==> config.mk <==
export PLATFORM = ihp-sg13g2
export DESIGN_NAME = sdram_port_arbiter
export DESIGN_NICKNAME = d
export VERILOG_FILES = /design/src/rtl/sdram_port_arbiter.sv
export SDC_FILE = /design/constraint.sdc
export NUM_CORES = 1
export LEC_CHECK = 0
export ABC_AREA = 1
export BUFFER_PORTS_ARGS = -buffer_cell sg13g2_buf_4
export CAP_MARGIN = 10
export CORE_AREA = 18 18 150 88
export CTS_BUF_LIST = sg13g2_buf_4
export CTS_CLUSTER_SIZE = 8
export DETAILED_ROUTE_END_ITERATION = 16
export DIE_AREA = 0 0 168 106
export PLACE_DENSITY = 0.84
export SKIP_LAST_GASP = 1
export SLEW_MARGIN = 0
export SYNTH_ARGS = -nofsm -noshare
export SYNTH_HDL_FRONTEND = slang
export SYNTH_SLANG_ARGS = --single-unit
==> constraint.sdc <==
create_clock -name clk_clk -period 2.4 [get_ports clk_clk]
set_input_delay 0.24 -clock clk_clk [delete_from_list [all_inputs] [get_ports clk_clk]]
set_output_delay 0.24 -clock clk_clk [all_outputs]
set_load 0.005 [all_outputs]
==> src/rtl/sdram_port_arbiter.sv <==
// rtl/sdram_port_arbiter.sv - two-port arbiter with outstanding-read ID FIFO in front of an SDRAM Avalon slave
//
// Purpose:
//   Arbitrates port A (host/SPI frame writer) and port B (display fetch reader)
//   onto one SDRAM Avalon-MM slave (s1_*). The grant is round-robin, and a
//   grant is cut after MAX_BURST accepted transfers while the other port waits.
//   Reads are pipelined. Each accepted read pushes its port ID into a FIFO, and
//   each s1_readdatavalid beat pops the head ID to steer the beat to that port.
//
// Configuration macro:
//   SDRAM_ARB_FIXED_PRI_EN - port B wins from idle and is never cut by
//                            MAX_BURST. Port A is still cut when B waits.
//
// Ports:
//   clk_clk, reset_reset                single clock, synchronous active-high reset
//   a_* / b_*                           requester ports: address, byteenable, read,
//                                       write, writedata in; waitrequest, readdata,
//                                       readdatavalid out
//   s1_address/byteenable_n/chipselect  request to the SDRAM slave
//   s1_writedata/read_n/write_n
//   s1_readdata/readdatavalid/          response and stall from the SDRAM slave
//   s1_waitrequest
//   err_rdv_underflow                   sticky flag: a read beat arrived with no read pending
module sdram_port_arbiter #(
   parameter int ADDR_W      = 22,
   parameter int DATA_W      = 16,
   parameter int MAX_PENDING = 8,
   parameter int MAX_BURST   = 16
) (
   input  logic              clk_clk,
   input  logic              reset_reset,
   input  logic [ADDR_W-1:0] a_address,
   input  logic [1:0]        a_byteenable,
   input  logic              a_read,
   input  logic              a_write,
   input  logic [DATA_W-1:0] a_writedata,
   output logic              a_waitrequest,
   output logic [DATA_W-1:0] a_readdata,
   output logic              a_readdatavalid,
   input  logic [ADDR_W-1:0] b_address,
   input  logic [1:0]        b_byteenable,
   input  logic              b_read,
   input  logic              b_write,
   input  logic [DATA_W-1:0] b_writedata,
   output logic              b_waitrequest,
   output logic [DATA_W-1:0] b_readdata,
   output logic              b_readdatavalid,
   output logic [ADDR_W-1:0] s1_address,
   output logic [1:0]        s1_byteenable_n,
   output logic              s1_chipselect,
   output logic [DATA_W-1:0] s1_writedata,
   output logic              s1_read_n,
   output logic              s1_write_n,
   input  logic [DATA_W-1:0] s1_readdata,
   input  logic              s1_readdatavalid,
   input  logic              s1_waitrequest,
   output logic              err_rdv_underflow
);

   localparam int PTR_W  = (MAX_PENDING > 1) ? $clog2(MAX_PENDING) : 1;
   localparam int CNT_W  = $clog2(MAX_PENDING + 1);
   localparam int BEAT_W = $clog2(MAX_BURST + 1);

`ifdef SDRAM_ARB_FIXED_PRI_EN
   localparam bit CUT_B = 1'b0;
`else
   localparam bit CUT_B = 1'b1;
`endif

   typedef enum logic [1:0] {
      GNT_NONE = 2'd0,
      GNT_A    = 2'd1,
      GNT_B    = 2'd2
   } grant_t;

   grant_t              grant_q, grant_d;
   logic                rr_ptr_q, rr_ptr_d;     // 0 = A next, 1 = B next
   logic [BEAT_W-1:0]   beat_cnt_q, beat_cnt_d;
   logic [MAX_PENDING-1:0] id_q;                // 1 = read belongs to port B
   logic [PTR_W-1:0]    wr_ptr_q, rd_ptr_q;
   logic [CNT_W-1:0]    count_q;
   logic                err_q;

   logic                a_req, b_req;
   logic                g_read, g_write, g_rd, g_req;
   logic [ADDR_W-1:0]   g_addr;
   logic [1:0]          g_be;
   logic [DATA_W-1:0]   g_wdata;
   logic                fifo_empty, fifo_full, pop, push, blocked, issue, accept;
   logic                head_id, burst_done;

   assign a_req = a_read | a_write;
   assign b_req = b_read | b_write;

   // Mux the granted port onto the slave side
   always_comb begin
      g_read  = 1'b0;
      g_write = 1'b0;
      g_addr  = '0;
      g_be    = '0;
      g_wdata = '0;
      unique case (grant_q)
         GNT_A: begin
            g_read  = a_read;
            g_write = a_write;
            g_addr  = a_address;
            g_be    = a_byteenable;
            g_wdata = a_writedata;
         end
         GNT_B: begin
            g_read  = b_read;
            g_write = b_write;
            g_addr  = b_address;
            g_be    = b_byteenable;
            g_wdata = b_writedata;
         end
         default: ;
      endcase
   end

   // Write wins when a port raises read and write together
   assign g_rd       = g_read & ~g_write;
   assign g_req      = g_read | g_write;
   assign fifo_empty = (count_q == '0);
   assign fifo_full  = (count_q == CNT_W'(MAX_PENDING));
   assign pop        = s1_readdatavalid & ~fifo_empty;
   // A pop in the same cycle frees a slot, so a full FIFO only blocks without one
   assign blocked    = g_rd & fifo_full & ~pop;
   assign issue      = g_req & ~blocked & ~reset_reset;
   assign accept     = issue & ~s1_waitrequest;
   assign push       = accept & g_rd;
   assign head_id    = id_q[rd_ptr_q];

   assign s1_chipselect   = issue;
   assign s1_read_n       = ~(issue & g_rd);
   assign s1_write_n      = ~(issue & g_write);
   assign s1_address      = g_addr;
   assign s1_byteenable_n = ~g_be;
   assign s1_writedata    = g_wdata;

   assign a_waitrequest   = reset_reset | (grant_q != GNT_A) | s1_waitrequest | blocked;
   assign b_waitrequest   = reset_reset | (grant_q != GNT_B) | s1_waitrequest | blocked;
   assign a_readdata      = s1_readdata;
   assign b_readdata      = s1_readdata;
   assign a_readdatavalid = pop & ~head_id & ~reset_reset;
   assign b_readdatavalid = pop &  head_id & ~reset_reset;
   assign err_rdv_underflow = err_q;

   // This accept is the MAX_BURST-th (or later) of the current grant
   assign burst_done = accept & (beat_cnt_q >= BEAT_W'(MAX_BURST - 1));

   always_comb begin
      grant_d    = grant_q;
      rr_ptr_d   = rr_ptr_q;
      beat_cnt_d = beat_cnt_q;
      if (accept && (beat_cnt_q != BEAT_W'(MAX_BURST)))
         beat_cnt_d = beat_cnt_q + BEAT_W'(1);

      unique case (grant_q)
         GNT_NONE: begin
`ifdef SDRAM_ARB_FIXED_PRI_EN
            if (b_req)      grant_d = GNT_B;
            else if (a_req) grant_d = GNT_A;
`else
            if (a_req && b_req) grant_d = rr_ptr_q ? GNT_B : GNT_A;
            else if (a_req)     grant_d = GNT_A;
            else if (b_req)     grant_d = GNT_B;
`endif
         end
         GNT_A: begin
            if (!a_req)                  grant_d = b_req ? GNT_B : GNT_NONE;
            else if (burst_done && b_req) grant_d = GNT_B;
         end
         GNT_B: begin
            if (!b_req)                           grant_d = a_req ? GNT_A : GNT_NONE;
            else if (CUT_B && burst_done && a_req) grant_d = GNT_A;
         end
         default: grant_d = GNT_NONE;
      endcase

      if (grant_d != grant_q) begin
         beat_cnt_d = '0;
         if (grant_d == GNT_A)      rr_ptr_d = 1'b1;
         else if (grant_d == GNT_B) rr_ptr_d = 1'b0;
      end
   end

   always_ff @(posedge clk_clk) begin
      if (reset_reset) begin
         grant_q    <= GNT_NONE;
         rr_ptr_q   <= 1'b0;
         beat_cnt_q <= '0;
         id_q       <= '0;
         wr_ptr_q   <= '0;
         rd_ptr_q   <= '0;
         count_q    <= '0;
         err_q      <= 1'b0;
      end else begin
         grant_q    <= grant_d;
         rr_ptr_q   <= rr_ptr_d;
         beat_cnt_q <= beat_cnt_d;
         if (push) begin
            id_q[wr_ptr_q] <= (grant_q == GNT_B);
            wr_ptr_q       <= wr_ptr_q + PTR_W'(1);
         end
         if (pop)
            rd_ptr_q <= rd_ptr_q + PTR_W'(1);
         unique case ({push, pop})
            2'b10:   count_q <= count_q + CNT_W'(1);
            2'b01:   count_q <= count_q - CNT_W'(1);
            default: ;
         endcase
         if (s1_readdatavalid && fifo_empty)
            err_q <= 1'b1;
      end
   end

endmodule
==> flow_summary.yaml, run 1 <==
power_and_ir_drop:
  p_leak_nw: 225
  power_mw: 1.73
  power.density_mw_per_mm2: 285
  ir_worst_vdd_mv: 4.60
final_layout:
  layout-drive-gt1-share: 0.295
  syn_to_final_growth_pct: 48.8
  mostFrequentLayoutCell: "buf_4"
  design_area_mm2: 0.00607
  num-nets-final: 614
  final_cell_mix: "140 x buf_4, 69 x inv_1, 66 x nand2_1, 54 x o21ai_1"
  diodes: 0
  fin_util: 0.679
critical_path:
  rr_worst_depth: 15
  critPathKind: "flip-flop to output pin"
  r2r_end: "id_q[7]"
  end_kind: "output pin"
  crit_path_start_kind: "flip-flop"
  critPathMaxFanout: 8
  reg2reg_slack_ns: 0.60
  crit_required_ns: 2.16
  r2r_start: "grant_q[1]"
  cp.arrival_ns: 1.65
drt:
  wl_metal2_um: 6570
  post-route-drc-count: 0
  postRouteAntennaNets: 0
  top_layer: "Metal4"
  firstDrtPassIters: 4
  drt-initial-drc-count: 167
  post_drt_via_cell_ratio: 5.38
  wl_um: 12500
  metal4_length_um: 454
  wl_metal3_um: 5430
  wl_per_cell_um: 24.5
  via_count: 2737
timing:
  slew_headroom: 0.909
  final_hold_viol_count: 0
  fin_crit_sh: 0.789
  hold_ws_ns: 0.206
  tightest_slew_ns: 0.227
  setup_viol: 0
  slew_viol_final: 0
  finalSetupTns_ns: 0
  grt_setup_unrepaired: "false"
  drv_fanout: 0
  fmax_ghz: 0.528
  period_needed_ns: 1.89
  clock_skew_ns: 0.00289
yosys:
  muxShareOfSynthArea: 0
  ys.warnings.count: 1
  synth_compound_area_frac: 0.180
  netlist_area_mm2: 0.00408
  synth-simple-area-share: 0.296
  synth_cell_types: 25
  syn_inst: 371
  ys_seq_area_frac: 0.324
  synth_comb_area_leader: "simple AND/OR/NAND/NOR gates"
  synth_xor_area_frac: 0.0213
  syn_avg_cell_area_um2: 11.0
  ys_seq_elements: 27
run_status:
  status: "complete, no violations"
global_routing:
  grt_pass1_wl_um: 19200
  grt.total_usage: 0.0962
  grt_max_degree: 9
  antenna_found_initial: 0
  grt_pass1_vias: 2817
  grt_overflow: 0
hold_path:
  hp-class: "input port to flip-flop"
  min-delay-start: "reset_reset"
  hold-path-endpoint: "err_rdv_underflow"
  holdPathStages: 2
floorplan:
  initial_core_util: 0.456
  die_h_um: 106
  ios: 184
  rows: 18
  n_tap_cell: 0
  die_w_um: 168
  die_area_mm2: 0.0178
  core_area_mm2: 0.00895
clock_network:
  path_clk_slew_ns: 0.05
  clock_sinks: 27
  h-tree-depth: 2
  cts_resized: 0
  cts_tree: "done"
  numCtsBuffers: 5
  clock_latency_ns: 0.19
  cts.path.max_buffers: 2
  postCtsSetupBuffers: 0
  cts-root-buf: "buf_4"
  hold_buffers: 0
run:
  cap_violations: 0
place:
  port_buffers: 135
  gp_congestion: 0.582
  dp_hpwl_um: 11000
  place_area_mm2: 0.00599
==> kinds of logic (layout without fill, tap and decap cells) <==
| group | Yosys count | count (layout) |
|---|---|---|
| XOR/XNOR | 6 | 6 |
| other | 1 | 27 |
| AND/OR/NAND/NOR | 145 | 145 |
| AO/OA/AOI/OAI | 80 | 80 |
| flip-flops | 27 | 27 |
| buffers and inverters | 112 | 224 |
==> cells in the mapped netlist <==
cell / count / area [um2]
nor2_2: 3 / 32.7
nor2_1: 18 / 131
nand3_1: 17 / 154
nor4_1: 1 / 10.9
nand2_1: 66 / 479
a21oi_1: 23 / 209
nand2_2: 6 / 65.3
and2_1: 2 / 18.1
xor2_1: 1 / 14.5
dfrbpq_1: 27 / 1320
buf_4: 1 / 14.5
nor3_1: 13 / 118
o21ai_1: 54 / 490
nand4_1: 10 / 109
inv_8: 1 / 18.1
nand2b_1: 4 / 36.3
tiehi: 1 / 7.26
xnor2_1: 5 / 72.6
buf_8: 1 / 23.6
a21o_1: 1 / 12.7
inv_1: 68 / 370
and3_1: 2 / 25.4
a22oi_1: 2 / 21.7
nor2b_1: 3 / 27.2
buf_1: 41 / 298
==> flip-flops by register name, summed over array words and instances, names as in the netlist <==
signal	flops
count_q	4
err_rdv_underflow	1
wr_ptr_q	3
rr_ptr_q	1
beat_cnt_q	5
grant_q	2
rd_ptr_q	3
id_q	8
==> where the power goes <==
part           internal [mW]  switching (mW)
sequential             0.696          0.0486
combinational          0.404           0.412
clock                 0.0783          0.0903
==> metrics by stage <==
stage	cells	worst slack [ns]
after global routing	509	0.354
final	509	0.507
after global placement	503	0.735
after detailed placement	503	0.644
after floorplan	397	1.04
after CTS	509	0.507
==> worst max-delay path, stage by stage, from the launching register on <==
cell      delay (ns)
dfrbpq_1        0.26
inv_8           0.05
nor2_2          0.07
buf_1           0.18
buf_1           0.20
buf_1           0.21
buf_1           0.21
nand2_1         0.09
o21ai_1         0.07
buf_4           0.13
==> worst max path at each step <==
| stage | from | to | cells after the start |
|---|---|---|---|
| after floorplan | grant_q[1] | id_q[7] | 14 |
| after global placement | grant_q[1] | beat_cnt_q[0] | 12 |
| after detailed placement | grant_q[1] | beat_cnt_q[3] | 12 |
| after CTS | grant_q[1] | s1_address[10] | 9 |
| after global routing | grant_q[1] | s1_address[10] | 9 |
| final | grant_q[1] | s1_address[10] | 9 |
==> cell type report <==
cell class | count | area [um2]
Timing Repair Buffer | 149 | 2060
Fill cell | 466 | 2880
Tie cell | 27 | 196
Clock inverter | 1 | 5.44
Sequential cell | 27 | 1320
Clock buffer | 5 | 72.6
Multi-Input combinational cell | 231 | 2030
Inverter | 69 | 388
==> layer usage <==
layer,GRT usage,vias to the layer above
Metal1,-,1420
Metal2,0.244,1229
Metal3,0.151,88
Metal4,0.00379,0
Metal5,0,-
No activity file was read; power rests on OpenSTA's default activity.
==> inputs of run 2 (changes only) <==
- CORE_AREA: 18 18 150 88 -> 18 18 162 94
- DIE_AREA: 0 0 168 106 -> 0 0 180 112
- PLACE_DENSITY: 0.84 -> 0.75
- clock period: 2.4 -> 1.57 ns (I/O delays scaled with it)
==> run 2 against run 1 <==
Via count increased by 3.0%. Global-route usage decreased by 1.6 points. Sequential share of layout area is 0.76 points lower. Non-clock buffer count up 22. Worst hold slack got worse by 0.090 ns. Power rose by 60%. The run now ends with negative setup slack unresolved. Cell count grew 4.3%. Clock skew increased by 0.0018 ns. Sequential power up 53%. Design area is 3.9% higher. First-iteration DRC count down 32%. Combinational power is 68% higher.
==> flow_summary.yaml, run 2 (same netlist as run 1, synthesis figures left out) <==
final_layout:
  final_cells: 531
  layout-drive-gt1-share: 0.324
  syn_to_final_growth_pct: 54.6
  largest_reg_flops: 8
  top_regs: "id_q (8), beat_cnt_q (5), count_q (4)"
  largest-register: "id_q"
  multi_input_area_mm2: 0.00208
  final_cell_mix: "141 x buf_4, 69 x inv_1, 61 x nand2_1, 54 x o21ai_1, 30 x buf_1"
  diodes: 0
  num-nets-final: 636
  fin_util: 0.612
  regArea_mm2: 0.00133
  final.fill_count: 556
  mostFrequentLayoutCell: "buf_4"
critical_path:
  critPathKind: "flip-flop to flip-flop"
  path_buf_inv: 2
  cp.arrival_ns: 1.66
  path_delay_family: "simple AND/OR/NAND/NOR gates"
  critPathMaxFanout: 6
  slowest_stage: "dfrbpq_2"
  worst_path_most_repeated_cell: "nand2_2"
  crit_required_ns: 1.64
  path_cells: "inv_8 -> nor2_2 -> nand2_2 -> nand2_2 -> nand3_1 -> nor2_2 -> nand2_2 -> buf_2 -> nand2_2 -> nand2b_1 -> nand3_1 -> nand2_1 -> xor2_1 -> a21oi_1"
  end_kind: "flip-flop"
  reg2reg_slack_ns: -0.02
  crit_path_max_incr_delay_ns: 0.23
  crit_path_start_kind: "flip-flop"
place:
  gp_congestion: 0.582
  preCtsSetupSlack_ns: -0.0208
  placedCellCount: 509
  dp_hpwl_um: 10700
  port_buffers: 135
drt:
  firstDrtPassIters: 4
  post-route-drc-count: 0
  wl_per_cell_um: 23.6
  via_count: 2818
  drt-initial-drc-count: 113
  wl_um: 12500
  postRouteAntennaNets: 0
  post_drt_via_cell_ratio: 5.31
global_routing:
  grt.total_usage: 0.0799
  antenna_found_initial: 0
  grt_overflow: 0
  grt_max_degree: 9
  grt_pass1_wl_um: 18400
  grt_pass1_vias: 2749
floorplan:
  rows: 19
  die_area_mm2: 0.0202
  die_w_um: 180
  n_tap_cell: 0
  initial_core_util: 0.396
  core_area_mm2: 0.0103
  die_h_um: 112
  ios: 184
clock_network:
  clock_sinks: 27
  hold_buffers: 0
  clock_latency_ns: 0.19
  cts.path.max_buffers: 2
  numCtsBuffers: 5
  h-tree-depth: 2
  path_clk_slew_ns: 0.05
  cts_tree: "done"
  cts-root-buf: "buf_4"
timing:
  fin_crit_sh: 1.01
  finalSetupTns_ns: -0.0213
  period_needed_ns: 1.59
  tightest_slew_ns: 0.203
  grt_setup_unrepaired: "true"
  timing.final.ws_setup_ns: -0.0208
  slew_viol_final: 0
  clock_skew_ns: 0.00465
  final_hold_viol_count: 0
  drv_fanout: 0
  fmax_ghz: 0.629
  slew_headroom: 0.919
  setup_viol: 2
power_and_ir_drop:
  p_int_mw: 1.87
  sw_frac_of_total: 0.324
  sequentialPowerShare: 0.410
  power_mw: 2.77
  power_frac_clock: 0.096
  combPwrFrac: 0.493
  p_leak_nw: 298
  p_switching_uw: 898
  ir_worst_vdd_mv: 4.35
  power.density_mw_per_mm2: 439
run_status:
  violations: "negative setup slack"
  status: "complete, but fails checks"
hold_path:
  hp-class: "input port to flip-flop"
run:
  cap_violations: 0
[run 2: cell count changes in the layout (fill, tap and decap cells not counted)]
cell,before,now
nand2_2,6,11
dfrbpq_1,27,25
a21oi_1,23,22
nor2_1,18,11
dfrbpq_2,0,2
buf_1,14,30
nor3_1,13,12
a21oi_2,0,1
nor3_2,0,1
nand2_1,66,61
nor2_2,3,10
buf_2,0,5
buf_4,140,141
[run 2: per-layer routing]
metal	track usage	part of all wire	up-vias	wire length (um)
Metal5	0	0	-	0
Metal4	0.000463	0.039	0	483
Metal3	0.125	0.41	85	5160
Metal2	0.206	0.55	1268	6900
Metal1	-	-	1465	-
[run 2: power groups by stage]
| stage | Clock, mW | Combinational, mW | Sequential, mW |
|---|---|---|---|
| after floorplan | 0 | 0.629 | 1.13 |
| after global placement | 0 | 1.25 | 1.14 |
| after detailed placement | 0 | 1.27 | 1.14 |
| after CTS | 0.282 | 1.29 | 1.13 |
| after global routing | 0.306 | 1.50 | 1.14 |
| final | 0.267 | 1.37 | 1.14 |
[run 2: cell type report]
type,instances,area share
Clock inverter,1,0.000863
Tie cell,27,0.0311
Timing Repair Buffer,171,0.355
Multi-Input combinational cell,231,0.330
Sequential cell,27,0.210
Inverter,69,0.0615
Clock buffer,5,0.0115
[run 2: timing repair]
action / 4_1_cts / 5_1_grt
setup buffers: 1 / 15
hold endpoints to repair: 0 / 0
endpoints found under the setup margin: 6 / 30
pin swaps: 0 / 11
resized for setup: 2 / 19
[run 2: worst paths after layout]
check,startpoint,to,cells after the start
hold reg to reg,err_rdv_underflow,err_rdv_underflow,2
hold / removal,reset_reset,err_rdv_underflow,2
setup / recovery,grant_q[1],count_q[2],14
setup reg to reg,grant_q[1],count_q[2],14
[run 2: through the flow]
stage | hold WS, ns | instance area, um2
final | 0.116 | 6310
after global routing | 0.105 | 6310
after CTS | 0.108 | 6140
after detailed placement | 0.286 | 6040
after global placement | 0.284 | 6040
after floorplan | 0.210 | 4270
==> inputs of run 3 (changes only) <==
- CORE_AREA: 18 18 162 94 -> 18 18 150 88
- DIE_AREA: 0 0 180 112 -> 0 0 168 106
- PLACE_DENSITY: 0.75 -> 0.84
- SETUP_SLACK_MARGIN: default -> 0.05
- clock period: 1.57 -> 2 ns (I/O delays scaled with it)
==> run 3 against run 2 <==
The run now ends clean. Non-clock buffer count down 21. Combinational power down 29%. Sequential share of layout area up 0.73 points. Critical path depth down 5. Power down 25%. Core utilization up 6.7 points. First-iteration DRC count up 27%. Routed wire length down 4.8%. Sequential cell count unchanged.
==> flow_summary.yaml, run 3 (same netlist as run 1, synthesis figures left out) <==
final_layout:
  final_cells: 510
  syn_to_final_growth_pct: 49.0
  diodes: 0
  largest-register: "id_q"
  layout-drive-gt1-share: 0.294
  num-nets-final: 615
  largest_reg_flops: 8
  mostFrequentLayoutCell: "buf_4"
  design_area_mm2: 0.00608
  top_regs: "id_q (8), beat_cnt_q (5), count_q (4)"
  final_cell_mix: "140 x buf_4, 69 x inv_1, 66 x nand2_1, 54 x o21ai_1"
floorplan:
  die_area_mm2: 0.0178
  core_area_mm2: 0.00895
  n_tap_cell: 0
  die_h_um: 106
  ios: 184
  initial_core_util: 0.456
  rows: 18
  die_w_um: 168
timing:
  setup_viol: 0
  period_needed_ns: 1.77
  final_hold_viol_count: 0
  finalSetupTns_ns: 0
  slew_viol_final: 0
  drv_fanout: 0
  fmax_ghz: 0.565
  tightest_slew_ns: 0.232
  clock_skew_ns: 0.00617
  hold_ws_ns: 0.161
  fin_crit_sh: 0.885
  grt_setup_unrepaired: "false"
  slew_headroom: 0.907
critical_path:
  critPathKind: "flip-flop to output pin"
  cp.arrival_ns: 1.57
  reg2reg_slack_ns: 0.31
  startpoint: "grant_q[1]"
  crit_required_ns: 1.80
  crit_path_start_kind: "flip-flop"
  end_kind: "output pin"
  rr_worst_depth: 12
  worstSetupEndpoint: "s1_address[16]"
  r2r_start: "grant_q[1]"
  critPathMaxFanout: 8
  r2r_end: "beat_cnt_q[4]"
hold_path:
  hp-class: "input port to flip-flop"
  holdPathStages: 2
clock_network:
  cts.path.max_buffers: 2
  cts_tree: "done"
  clock_latency_ns: 0.20
  h-tree-depth: 2
  path_clk_slew_ns: 0.05
  clock_sinks: 27
  postCtsSetupBuffers: 0
  numCtsBuffers: 5
  cts_resized: 0
  cts-root-buf: "buf_4"
  hold_buffers: 0
drt:
  wl_per_cell_um: 23.4
  wl_um: 11900
  drt-initial-drc-count: 144
  post_drt_via_cell_ratio: 5.18
  post-route-drc-count: 0
  postRouteAntennaNets: 0
  firstDrtPassIters: 4
  via_count: 2641
global_routing:
  busiest_layer: "Metal2"
  grt.total_usage: 0.0916
  globalRoutemetal3Util: 0.146
  grt_max_degree: 9
  globalRoutemetal4Util: 0.000812
  grt_pass1_wl_um: 18300
  grt_pass1_vias: 2655
  grt_util_metal2: 0.232
  grt_overflow: 0
  antenna_found_initial: 0
place:
  gp_congestion: 0.588
  place_area_mm2: 0.00600
  port_buffers: 135
  dp_hpwl_um: 10600
  placedCellCount: 504
power_and_ir_drop:
  p_leak_nw: 228
  power.density_mw_per_mm2: 343
  sequentialPowerShare: 0.429
  p_int_mw: 1.42
  p_switching_uw: 667
  ir_worst_vdd_mv: 4.01
  combPwrFrac: 0.468
  sw_frac_of_total: 0.320
  power_frac_clock: 0.103
  power_mw: 2.08
run:
  cap_violations: 0
run_status:
  status: "complete, no violations"
==> run 3: area by class of cell <==
| cell class | count | area, um2 |
|---|---|---|
| fillers | 453 | 2870 |
| clock inverters | 1 | 5.44 |
| multi-input cells | 231 | 2030 |
| clock buffers | 5 | 72.6 |
| tie cells | 27 | 196 |
| repair buffers | 150 | 2070 |
| inverters | 69 | 388 |
| flip-flops and latches | 27 | 1320 |
==> run 3: how the worst min path moves through the flow <==
| stage | startpoint | to |
|---|---|---|
| after global routing | reset_reset | wr_ptr_q[0] |
| final | reset_reset | err_rdv_underflow |
| after detailed placement | err_rdv_underflow | err_rdv_underflow |
| after floorplan | reset_reset | err_rdv_underflow |
| after global placement | err_rdv_underflow | err_rdv_underflow |
| after CTS | reset_reset | wr_ptr_q[0] |
==> run 3: layer usage <==
| metal | wire, um | part of all wire |
|---|---|---|
| Metal4 | 284 | 0.024 |
| Metal5 | 0 | 0 |
| Metal3 | 5240 | 0.44 |
| Metal2 | 6410 | 0.54 |
==> run 3: power by group through the flow <==
stage          logic [mW]  registers [mW]  clock network [mW]
4_1_cts             0.979           0.892               0.220
6_report            0.976           0.894               0.214
3_5_place_dp        0.973           0.903                   0
2_1_floorplan       0.494           0.888                   0
3_3_place_gp        0.950           0.900                   0
5_1_grt              1.08           0.899               0.239
==> run 3: worst max-delay path: stages, from the launching register on <==
cell	delay, ns
dfrbpq_1	0.26
inv_8	0.05
nor2_2	0.09
buf_1	0.14
buf_1	0.17
buf_1	0.19
buf_1	0.20
nand2_1	0.08
o21ai_1	0.06
buf_4	0.13
==> run 3: per-stage QoR <==
| step | util | setup slack, ns |
|---|---|---|
| finish | 0.679 | 0.230 |
| global route | 0.679 | 0.0623 |
| CTS | 0.679 | 0.212 |
| detailed placement | 0.671 | 0.308 |
| global placement | 0.671 | 0.395 |
| floorplan | - | 0.639 |
